`src/rtl/mm_line_arbiter.sv`:
```
// ---------------------------------------------------------------------------
// mm_line_arbiter
//
// Shares the single-port main memory between two line-burst requesters.
// Port 0 is the I-side miss path, port 1 is the D-side miss/writeback path.
// A grant is locked for a full line of BEATS words. The arbiter generates the
// per-word addresses and forwards mm_valid/mm_rdata to the granted port only.
//
// Configuration macro:
//   MM_ARB_RR_EN  defined   : round-robin on simultaneous requests
//                 undefined : fixed priority, port 1 always wins
//
// Parameters:
//   ADDR_W  byte address width
//   DATA_W  word width (multiple of 8)
//   BEATS   words per line (power of two, >= 2)
//
// Ports:
//   clk, reset                  clock, synchronous active-high reset
//   req*/we*/addr*/wdata*       per-port burst request, direction, line
//                               address and current write word
//   gnt*/valid*/rdata*/done*    per-port ownership, beat complete, read word
//                               and one-cycle end-of-burst pulse
//   mm_re/mm_we/mm_addr/mm_wdata  memory strobes, word address, write data
//   mm_rdata/mm_valid           memory read data and beat-complete
// ---------------------------------------------------------------------------
module mm_line_arbiter #(
  parameter int ADDR_W = 32,
  parameter int DATA_W = 32,
  parameter int BEATS  = 4
) (
  input  logic              clk,
  input  logic              reset,
  input  logic              req0,
  input  logic              we0,
  input  logic [ADDR_W-1:0] addr0,
  input  logic [DATA_W-1:0] wdata0,
  output logic              gnt0,
  output logic              valid0,
  output logic [DATA_W-1:0] rdata0,
  output logic              done0,
  input  logic              req1,
  input  logic              we1,
  input  logic [ADDR_W-1:0] addr1,
  input  logic [DATA_W-1:0] wdata1,
  output logic              gnt1,
  output logic              valid1,
  output logic [DATA_W-1:0] rdata1,
  output logic              done1,
  output logic              mm_re,
  output logic              mm_we,
  output logic [ADDR_W-1:0] mm_addr,
  output logic [DATA_W-1:0] mm_wdata,
  input  logic [DATA_W-1:0] mm_rdata,
  input  logic              mm_valid
);

  localparam int BYTES  = DATA_W / 8;
  localparam int BEAT_W = $clog2(BEATS);
  localparam int OFF_W  = $clog2(BEATS * BYTES);
  // Clears the byte-within-line bits so every burst starts on a line boundary.
  localparam logic [ADDR_W-1:0] LINE_MASK = ~((ADDR_W'(1) << OFF_W) - ADDR_W'(1));

  typedef enum logic [1:0] {IDLE, BURST, DONE} state_t;

  state_t              state, state_n;
  logic [BEAT_W-1:0]   beat, beat_n;
  logic                owner, owner_n;
  logic                we_l, we_n;
  logic [ADDR_W-1:0]   base, base_n;
  logic                pick;

`ifdef MM_ARB_RR_EN
  logic rr_last, rr_n;
  // On a tie the port that was not granted last wins.
  assign pick = (req0 && req1) ? ~rr_last : req1;
`else
  // Fixed priority: port 1 wins whenever it is requesting.
  assign pick = req1;
`endif

  // NOTE: state registers use non-blocking assignments so every flop samples
  // the pre-edge values of the others.
  always_ff @(posedge clk) begin
    if (reset) begin
      state   <= IDLE;
      beat    <= '0;
      owner   <= 1'b1;
      we_l    <= 1'b0;
      base    <= '0;
`ifdef MM_ARB_RR_EN
      rr_last <= 1'b0;
`endif
    end else begin
      state   <= state_n;
      beat    <= beat_n;
      owner   <= owner_n;
      we_l    <= we_n;
      base    <= base_n;
`ifdef MM_ARB_RR_EN
      rr_last <= rr_n;
`endif
    end
  end

  // NOTE: every signal gets a hold default before the case so no path leaves
  // it unassigned, which would infer a latch.
  always_comb begin
    state_n = state;
    beat_n  = beat;
    owner_n = owner;
    we_n    = we_l;
    base_n  = base;
`ifdef MM_ARB_RR_EN
    rr_n    = rr_last;
`endif
    case (state)
      IDLE: begin
        if (req0 || req1) begin
          owner_n = pick;
          we_n    = pick ? we1 : we0;
          base_n  = (pick ? addr1 : addr0) & LINE_MASK;
          beat_n  = '0;
          state_n = BURST;
`ifdef MM_ARB_RR_EN
          rr_n    = pick;
`endif
        end
      end
      BURST: begin
        // Requests are not looked at here: a burst cannot be aborted.
        if (mm_valid) begin
          beat_n = beat + BEAT_W'(1);  // BEATS is a power of two: wraps to 0
          if (beat == BEAT_W'(BEATS - 1)) state_n = DONE;
        end
      end
      DONE:    state_n = IDLE;
      default: state_n = IDLE;
    endcase
  end

  logic in_burst;
  logic beat_fire;

  assign in_burst  = (state == BURST);
  assign beat_fire = in_burst && mm_valid;

  assign gnt0     = in_burst && !owner;
  assign gnt1     = in_burst &&  owner;
  assign mm_re    = in_burst && !we_l;
  assign mm_we    = in_burst &&  we_l;
  assign mm_addr  = in_burst ? base + ADDR_W'(beat) * ADDR_W'(BYTES) : '0;
  assign mm_wdata = in_burst ? (owner ? wdata1 : wdata0) : '0;

  // Read data is gated so the non-owner, and the owner between beats, sees 0.
  assign valid0 = beat_fire && !owner;
  assign valid1 = beat_fire &&  owner;
  assign rdata0 = valid0 ? mm_rdata : '0;
  assign rdata1 = valid1 ? mm_rdata : '0;

  assign done0 = (state == DONE) && !owner;
  assign done1 = (state == DONE) &&  owner;

endmodule

```
`config.mk`:
```
export PLATFORM = ihp-sg13g2
export DESIGN_NAME = mm_line_arbiter
export DESIGN_NICKNAME = d
export VERILOG_FILES = /design/src/rtl/mm_line_arbiter.sv
export SDC_FILE = /design/constraint.sdc
export NUM_CORES = 1
export LEC_CHECK = 0
export ABC_AREA = 1
export BUFFER_PORTS_ARGS = -buffer_cell sg13g2_buf_1
export CORE_MARGIN = 20
export CORE_UTILIZATION = 40
export CTS_CLUSTER_DIAMETER = 30
export DETAILED_ROUTE_END_ITERATION = 8
export PLACE_DENSITY = 0.9
export RECOVER_POWER = 25
export SETUP_SLACK_MARGIN = 0.05
export SLEW_MARGIN = 20
export SYNTH_ARGS = -nofsm -noshare
export SYNTH_HDL_FRONTEND = slang
export SYNTH_SLANG_ARGS = --single-unit
```
`constraint.sdc`:
```
create_clock -name clk -period 1.38 [get_ports clk]
set_clock_uncertainty 0.15 [all_clocks]
set_input_delay 0.207 -clock clk [delete_from_list [all_inputs] [get_ports clk]]
set_output_delay 0.207 -clock clk [all_outputs]
set_load 0.05 [all_outputs]
```
==> results.md, run 1 <==
- The final number of max-transition violations came to 0.
- The largest buffer count on any clock path is 2.
- The library cell used most frequently in the layout, excluding fill and tap cells, is sg13g2_buf_1.
- The worst voltage drop across the vdd grid is 6.17 mV.
- The setup slack after layout is -0.253 ns.
- The checks that failed: negative setup slack.
- In the final timing run, aggregate negative setup slack is -18.82 ns.
- Timing would allow up to 612 MHz.
- The required time at the endpoint of the critical path is 1.02 ns.
- The startpoint identified for the worst register-to-register timing path is state[1].
- Together, buffers and inverters on the worst path number 5.
- In the synthesized netlist, the number of instances is 510.
- Using the TritonRoute via totals, the vias-per-cell ratio works out to 5.69.
- The detailed router put a total of 14.3 mm of wire on Metal2.
- After the flow finishes, the layout carries non-filler instances totaling 900.
- The number of cells on the worst reg-to-reg path is 8.
- TritonCTS created 9 clock buffers.
- Dividing the detail-routed wire length by the instance count gives 33.9 um.
- The average cell area after synthesis is 10.8 um2.
- The routed layout has 5123 vias.
- Prior to clock tree synthesis, the placed netlist has a worst setup slack of -0.164 ns.
- Of the cells placed in the final design, the portion with a size suffix greater than 1 is 0.352.
- The number of tap cells added at floorplan is 0.
- The routability-driven placement congestion ratio is 0.573.
- For this run, the post-layout net count is 1063.
- The number of ports placed on the die boundary is 303.
- The initial antenna violation count is 0.
- Summed over all nets, wire length on Metal3 after detailed routing comes to 12.3 mm.
- The die is 158 um tall.
- The initial utilization of the core area, before any placement, comes to 0.416.
- The critical path runs through a total of 9 cells.
- The number of cells in the design after placement is 852.
- For this design, the sink count on the clock tree is 34.
- For the worst setup path, the data arrival time is 1.28 ns.
- The site row count is 30.
- The yosys synthesis warning count is 1.
- The highest-delay cell along the critical path is sg13g2_dfrbpq_2.
- In this run the remaining antenna-violating nets after routing total 0.
- The power consumption is 3.61 mW.
- The die covers 0.0248 mm2.
- STA classifies the critical path endpoint as an output port.
- The TritonCTS clock tree is done.
- The analysis attributes to cell leakage a power of 289 nW.
- In this run the clock root is driven by a sg13g2_buf_4.
- In this run the worst path has a maximum fanout of 6.
- In the finished design, the share of the clock period the worst path needs comes to 1.18.
- The DRC violation count after routing is 0.
- STA classifies the critical path startpoint as a register.
- The total routing usage reported by global routing is 0.139.
- Counting the fill cells in the layout gives 399.
- The clock transition at the register clock pins on the worst setup and hold paths after CTS is 0.04 ns.
- The horizontal die dimension is 158 um.
- In this run the critical register-to-register path is captured at base[16].
- The cell family contributing the most delay on the critical path is buffers and inverters.
- The number of distinct standard cells referenced by the synthesized netlist is 19.
- Max-cap violations in this run came to 0.
- Setup violations remaining at the end of the flow were counted as 119.
- The hold path endpoint is base[12].
- The core region area is 0.0133 mm2.
- The clock reaches the later pin of the worst-skew pair after 0.21 ns.
- The first global-routing pass estimated 36.8 mm of wire.
- Counting flops and latches in the post-synthesis netlist gives 34.
- The amount of wire on Metal4 after detailed routing is 3.85 mm.
- Of the post-synthesis cell area, the dominant cell type holds 0.301.
- During placement, the flow inserted port buffers numbering 292.
- The path class of the lowest-slack min-delay path is in2reg.
- The power per unit of standard cell area is 314 mW/mm2.
- The post-synthesis cell area is 0.00553 mm2.
- The critical path goes through inv_4 > nand2_2 > buf_4 > nor2_2 > buf_8 > buf_16 > nand2_2 > o21ai_1 > buf_8.
- On the worst path, the slowest cell contributes a delay of 0.20 ns.
- The largest total area in the synthesized netlist belongs to sg13g2_dfrbpq_1.
- The worst hold path cell count is 5.
- The number of max-fanout violations in the final report is 0.
- The number of hold violations in the final report came to 0.
- In the layout the commonest cells are 198 x sg13g2_buf_1, 155 x sg13g2_buf_8, 104 x sg13g2_inv_1, 97 x sg13g2_nand2_1, 68 x sg13g2_nor2_2.
- The final HPWL from detailed placement is 20.9 mm.
- The detailed router finished its first iteration with 462 violations.
- The sequential share of the synthesized area is 0.301.
- The run finished, with violations left.
- CTS built an H-tree with a depth of 3.
- The via count of the first global-routing pass is 4300.
- The critical path is of the reg2out type.
- The timing startpoint of the critical path is state[1].
- By area the synthesized netlist is led by sg13g2_dfrbpq_1 30%, sg13g2_nand2_1 13%, sg13g2_o21ai_1 10%.
- The final critical delay including setup and external delays is 1.63 ns.
- Relative to the synthesized area, the layout overhead comes to 107%.
- The number of detailed-routing iterations run before antenna repair is 5.
- The start point of the worst hold path is addr1[12].
- For the pin with the worst max-slew slack, the measured transition is 0.284 ns.
- At the end of the flow the core is filled with cells to 0.864.
- The relative slew slack is 0.887.
- The residual overflow from global routing is 0.
- 0 antenna diodes ended up in the layout.
- The detailed-route wire length is 30.5 mm.
- Setup repair after global routing could not meet its margin everywhere.
- The worst register-to-register path has a setup slack of -0.05 ns.
- Entering global routing, the biggest net connects 9 pins.
==> timing repair <==
| item | CTS | global route |
|---|---|---|
| hold buffers | 0 | 0 |
| pin swaps | 22 | 19 |
| endpoints found under the setup margin | 128 | 133 |
| setup buffers | 33 | 16 |
| gates resized for setup | 81 | 64 |
==> through the flow <==
| stage | hold slack [ns] | cell area, um2 |
|---|---|---|
| 4_1_cts | 0.0807 | 11000 |
| 3_3_place_gp | 0.133 | 10100 |
| 6_report | 0.0911 | 11500 |
| 5_1_grt | 0.0807 | 11500 |
| 2_1_floorplan | 0.120 | 6110 |
| 3_5_place_dp | 0.141 | 10100 |
==> routing by layer <==
metal   global-route usage  part of all wire
Metal5                   0            0.0038
Metal4              0.0185              0.13
Metal3               0.192              0.40
Metal2               0.370              0.47
==> flip-flops by register name, indices dropped and copies added, names as in the netlist <==
register	flops
base	28
beat	2
state	2
owner	1
we_l	1
==> cell type report <==
type,count,area (um2),share of cell area
inverters,104,591,0.0516
multi-input cells,334,3100,0.270
repair buffers,377,5690,0.496
tie cells,36,261,0.0228
flip-flops and latches,34,1670,0.146
clock buffers,9,131,0.0114
clock inverters,6,32.7,0.00285
==> Yosys cell counts <==
library cell	number
sg13g2_buf_1	13
sg13g2_nor2_1	68
sg13g2_buf_8	7
sg13g2_dfrbpq_1	34
sg13g2_nor3_1	3
sg13g2_nand2_2	31
sg13g2_nor2b_1	31
sg13g2_buf_2	3
sg13g2_inv_1	98
sg13g2_nor2_2	5
sg13g2_inv_4	1
sg13g2_o21ai_1	62
sg13g2_buf_4	13
sg13g2_nand3_1	2
sg13g2_tielo	1
sg13g2_tiehi	1
sg13g2_a21oi_1	34
sg13g2_nand2_1	98
sg13g2_inv_2	5
==> where the power goes <==
group	internal [mW]	total (mW)	switching, mW
clock	0.252	0.497	0.245
sequential	1.42	1.45	0.0299
combinational	0.747	1.66	0.910
==> worst max path at each step <==
stage / end
after global routing: mm_wdata[29]
after floorplan: mm_wdata[10]
after global placement: mm_wdata[31]
after detailed placement: rdata0[1]
after CTS: mm_wdata[29]
final: mm_wdata[29]
==> worst min-delay path: stages <==
cell	delay (ns)
sg13g2_buf_1	0.05
sg13g2_nand2_1	0.04
sg13g2_o21ai_1	0.04
sg13g2_nand2_1	0.04
sg13g2_a21oi_1	0.05
==> cells by family (layout without fill, tap and decap cells) <==
kind of cell / after synthesis / in the layout / synth area share
AO/OA/AOI/OAI: 96 / 96 / 0.157
buffers and inverters: 140 / 496 / 0.191
AND/OR/NAND/NOR: 238 / 238 / 0.348
flip-flops: 34 / 34 / 0.301
other: 2 / 36 / 0.00262
No activity file was read; power rests on OpenSTA's default activity.
==> run 2: changes to the inputs <==
Settings changed: CORE_UTILIZATION 40 to 41, PLACE_DENSITY 0.9 to 0.91.
==> results.md, run 2 (synthesized netlist as in run 1, its figures left out) <==
- The setup path with the least slack is of type reg2out.
- The number of cells on the worst reg-to-reg path is 7 (-1).
- The area added between synthesis and finish is 106%.
- The count of placed standard cells in the final layout, fillers left out is 903 (+0.33%).
- The number of cells in the design after placement came to 862 (+1.2%).
- The total routing usage reported by global routing was 0.147 (+0.00720).
- The core region area is 0.0131 mm2 (-1.2%).
- The number of nets with antenna violations after routing came to 0 (unchanged).
- The via count of the first global-routing pass is 4476 (+4.1%).
- The checks that failed: negative setup slack.
- The DRC violation count after routing is 0 (unchanged).
- The top cell types in the final layout, fill and taps aside, are 199 x sg13g2_buf_1, 154 x sg13g2_buf_8, 104 x sg13g2_inv_1, 97 x sg13g2_nand2_1, 70 x sg13g2_nor2_2.
- The initial DRC count is 611 (+32%).
- The worst path arrival time is 1.23 ns (-0.05 ns).
- The start point of the worst hold path is reset.
- The floorplan die area is 0.0244 mm2 (-1.8%).
- The setup violation total in the final timing report is 104 (-13%).
- The power per unit of standard cell area is 319 mW/mm2 (+1.6%).
- The initial antenna violation count is 0 (unchanged).
- The effective utilization at floorplan was 0.422 (+0.00518).
- The required time at the endpoint of the critical path is 1.02 ns (about the same).
- Setup repair after global routing could not meet its margin everywhere.
- The worst setup slack after placement is -0.0176 ns (+0.146 ns).
- The worst hold path cell count is 2 (-3).
- The endpoint identified for the worst register-to-register timing path is base[19].
- The largest registers in the layout are base (28), beat (2), state (2).
- The TritonCTS clock tree is done.
- The clock latency at the later pin of the worst-skew pair came to 0.22 ns (about the same).
- The number of ports placed on the die boundary came to 303 (unchanged).
- The detail-routed via count per cell is 5.50 (-3.5%).
- Traced cell by cell, the critical path runs through inv_4 > nand3_1 > buf_1 > nor2_2 > inv_4 > buf_8 > nor2_2 > buf_8.
- The final net count came to 1066 (+0.28%).
- The routability-driven placement congestion ratio was 0.588 (+2.7%).
- The final number of max-transition violations is 0 (unchanged).
- The delay contributed by the slowest stage of the critical path is 0.20 ns (about the same).
- The antenna diode count came to 0 (unchanged).
- The timing-limited maximum frequency was 632 MHz (+3.2%).
- The horizontal die dimension is 156 um (-0.91%).
- The flip-flop count of the largest register, all copies and words added came to 28 (unchanged).
- The reg-to-reg critical path startpoint is state[0].
- The total internal power is 2.43 mW (+0.40%).
- The fraction of final layout cells with drive strength greater than 1 was 0.368 (+0.0154).
- The worst-path maximum fanout is 6 (unchanged).
- The number of vias in the routed layout was 4962 (-3.1%).
- The global-route wire length before repair came to 38.2 mm (+3.9%).
- The final HPWL from detailed placement came to 21.0 mm (+0.53%).
- The static leakage is 285 nW (-1.7%).
- The transition at the pin with the smallest max-transition slack is 0.218 ns (-0.0663 ns).
- The wire length per cell after detailed routing is 32.3 um (-4.7%).
- The number of hold violations in the final report was 0 (unchanged).
- The clock transition at the register clock pins on the worst setup and hold paths after CTS came to 0.04 ns (about the same).
- The commonest non-fill, non-tap cell in the layout is sg13g2_buf_1.
- The area of placed instances came to 0.0101 mm2 (about the same).
- The clock share of power came to 0.144 (+0.006).
- The setup slack after layout was -0.203 ns (+0.0502 ns).
- The largest buffer count on any clock path is 2 (unchanged).
- The combinational cell fraction of total power is 0.457 (-0.003).
- The number of levels in the clock H-tree was 3 (unchanged).
- The clock root buffer master is sg13g2_buf_4.
- The cell type group with the largest total delay on the critical path is buffers and inverters.
- The final critical delay including setup and external delays is 1.58 ns (-0.0502 ns).
- The power consumption came to 3.63 mW (+0.62%).
- The setup slack of the worst register-to-register path is -0.02 ns (+0.03 ns).
- The relative slew slack is 0.913 (+0.0264).
- The hold path endpoint is state[0].
- The site row count was 30 (unchanged).
- The number of tap cells added at floorplan came to 0 (unchanged).
- The count of input and output buffers is 292 (unchanged).
- The residual overflow from global routing came to 0 (unchanged).
- The sequential power share came to 0.400 (-0.002).
- The finished layout cell area is 0.0114 mm2 (-0.92%).
- The number of max-fanout violations in the final report is 0 (unchanged).
- In this run the worst hold path is classified as in2reg.
- The vertical die dimension is 156 um (-0.91%).
- The switching power of the nets is 1.20 mW (+1.1%).
- The post-route fraction of the period consumed by the critical path is 1.15 (-0.0364).
- The CTS buffer count was 9 (unchanged).
- The worst path buffer plus inverter count is 5 (unchanged).
- The worst setup path is captured at an output port.
- The register bank with the most flops is base.
- The max-cap violation count is 0 (unchanged).
- The number of detailed-routing iterations run before antenna repair is 4 (-1).
- The worst voltage drop across the vdd grid came to 7.75 mV (+26%).
- The detailed-route wire length is 29.2 mm (-4.4%).
- The pin count of the biggest net entering global routing came to 9 (unchanged).
- The highest-delay cell along the critical path is sg13g2_dfrbpq_2.
- The flow ran to the end, but the final reports show violations.
- The worst hold margin is 0.0693 ns (-0.0218 ns).
- The total number of clock tree sinks is 34 (unchanged).
- The net switching share of the total power came to 0.330 (+0.00153).
- The kind of start point of the critical path is a register.
## run 2: power by group through the flow
stage	sequential [mW]	combinational (mW)	clock, mW
6_report	1.45	1.66	0.522
5_1_grt	1.45	1.72	0.565
4_1_cts	1.45	1.52	0.505
3_5_place_dp	1.46	1.36	0
3_3_place_gp	1.46	1.31	0
2_1_floorplan	1.45	0.763	0
## run 2: stage by stage
stage | TNS (ns) | util
after global routing | -23.48 | 0.867
after CTS | -4.30 | 0.844
after global placement | 0 | 0.767
after floorplan | -4.15 | -
after detailed placement | -0.0176 | 0.768
final | -14.06 | 0.867
## run 2: area by class of cell
type / instances / area (um2)
timing repair buffer: 380 / 5530
multi-input combinational: 334 / 3150
fill: 383 / 1750
sequential: 34 / 1670
inverter: 104 / 591
tie: 36 / 261
clock buffer: 9 / 131
clock inverter: 6 / 32.7
## run 2: timing repair
action                     CTS  global route
setup endpoints to repair  129           144
hold endpoints to repair     0             0
hold buffers                 0             0
gates resized for setup    115            46
pin swaps                   20            16
gates cloned                 0             0
setup buffers               29            11
## run 2: worst max path at each step
stage / start / endpoint / slack (ns) / depth (start not counted)
2_1_floorplan: state[1] / mm_wdata[10] / -0.14 / 7
4_1_cts: state[1] / rdata1[4] / -0.09 / 7
3_5_place_dp: mm_valid / rdata0[11] / -0.02 / 7
3_3_place_gp: state[1] / mm_wdata[0] / 0.03 / 7
5_1_grt: state[1] / rdata1[6] / -0.27 / 8
6_report: state[1] / rdata0[11] / -0.20 / 8
## run 2: per-layer routing
metal | wire length, um | up-vias | global-route usage
Metal3 | 11600 | 379 | 0.198
Metal5 | 33 | - | 0
Metal1 | - | 2288 | -
Metal4 | 3320 | 6 | 0.0255
Metal2 | 14200 | 2289 | 0.389
## run 2: worst register-to-register path: stages, from the launching register on
cell and delay, ns:
sg13g2_dfrbpq_2 0.20, sg13g2_buf_1 0.11, sg13g2_nor2_1 0.14, sg13g2_nand2_1 0.10
sg13g2_inv_1 0.15, sg13g2_buf_1 0.22, sg13g2_nand2_1 0.10, sg13g2_a21oi_1 0.11
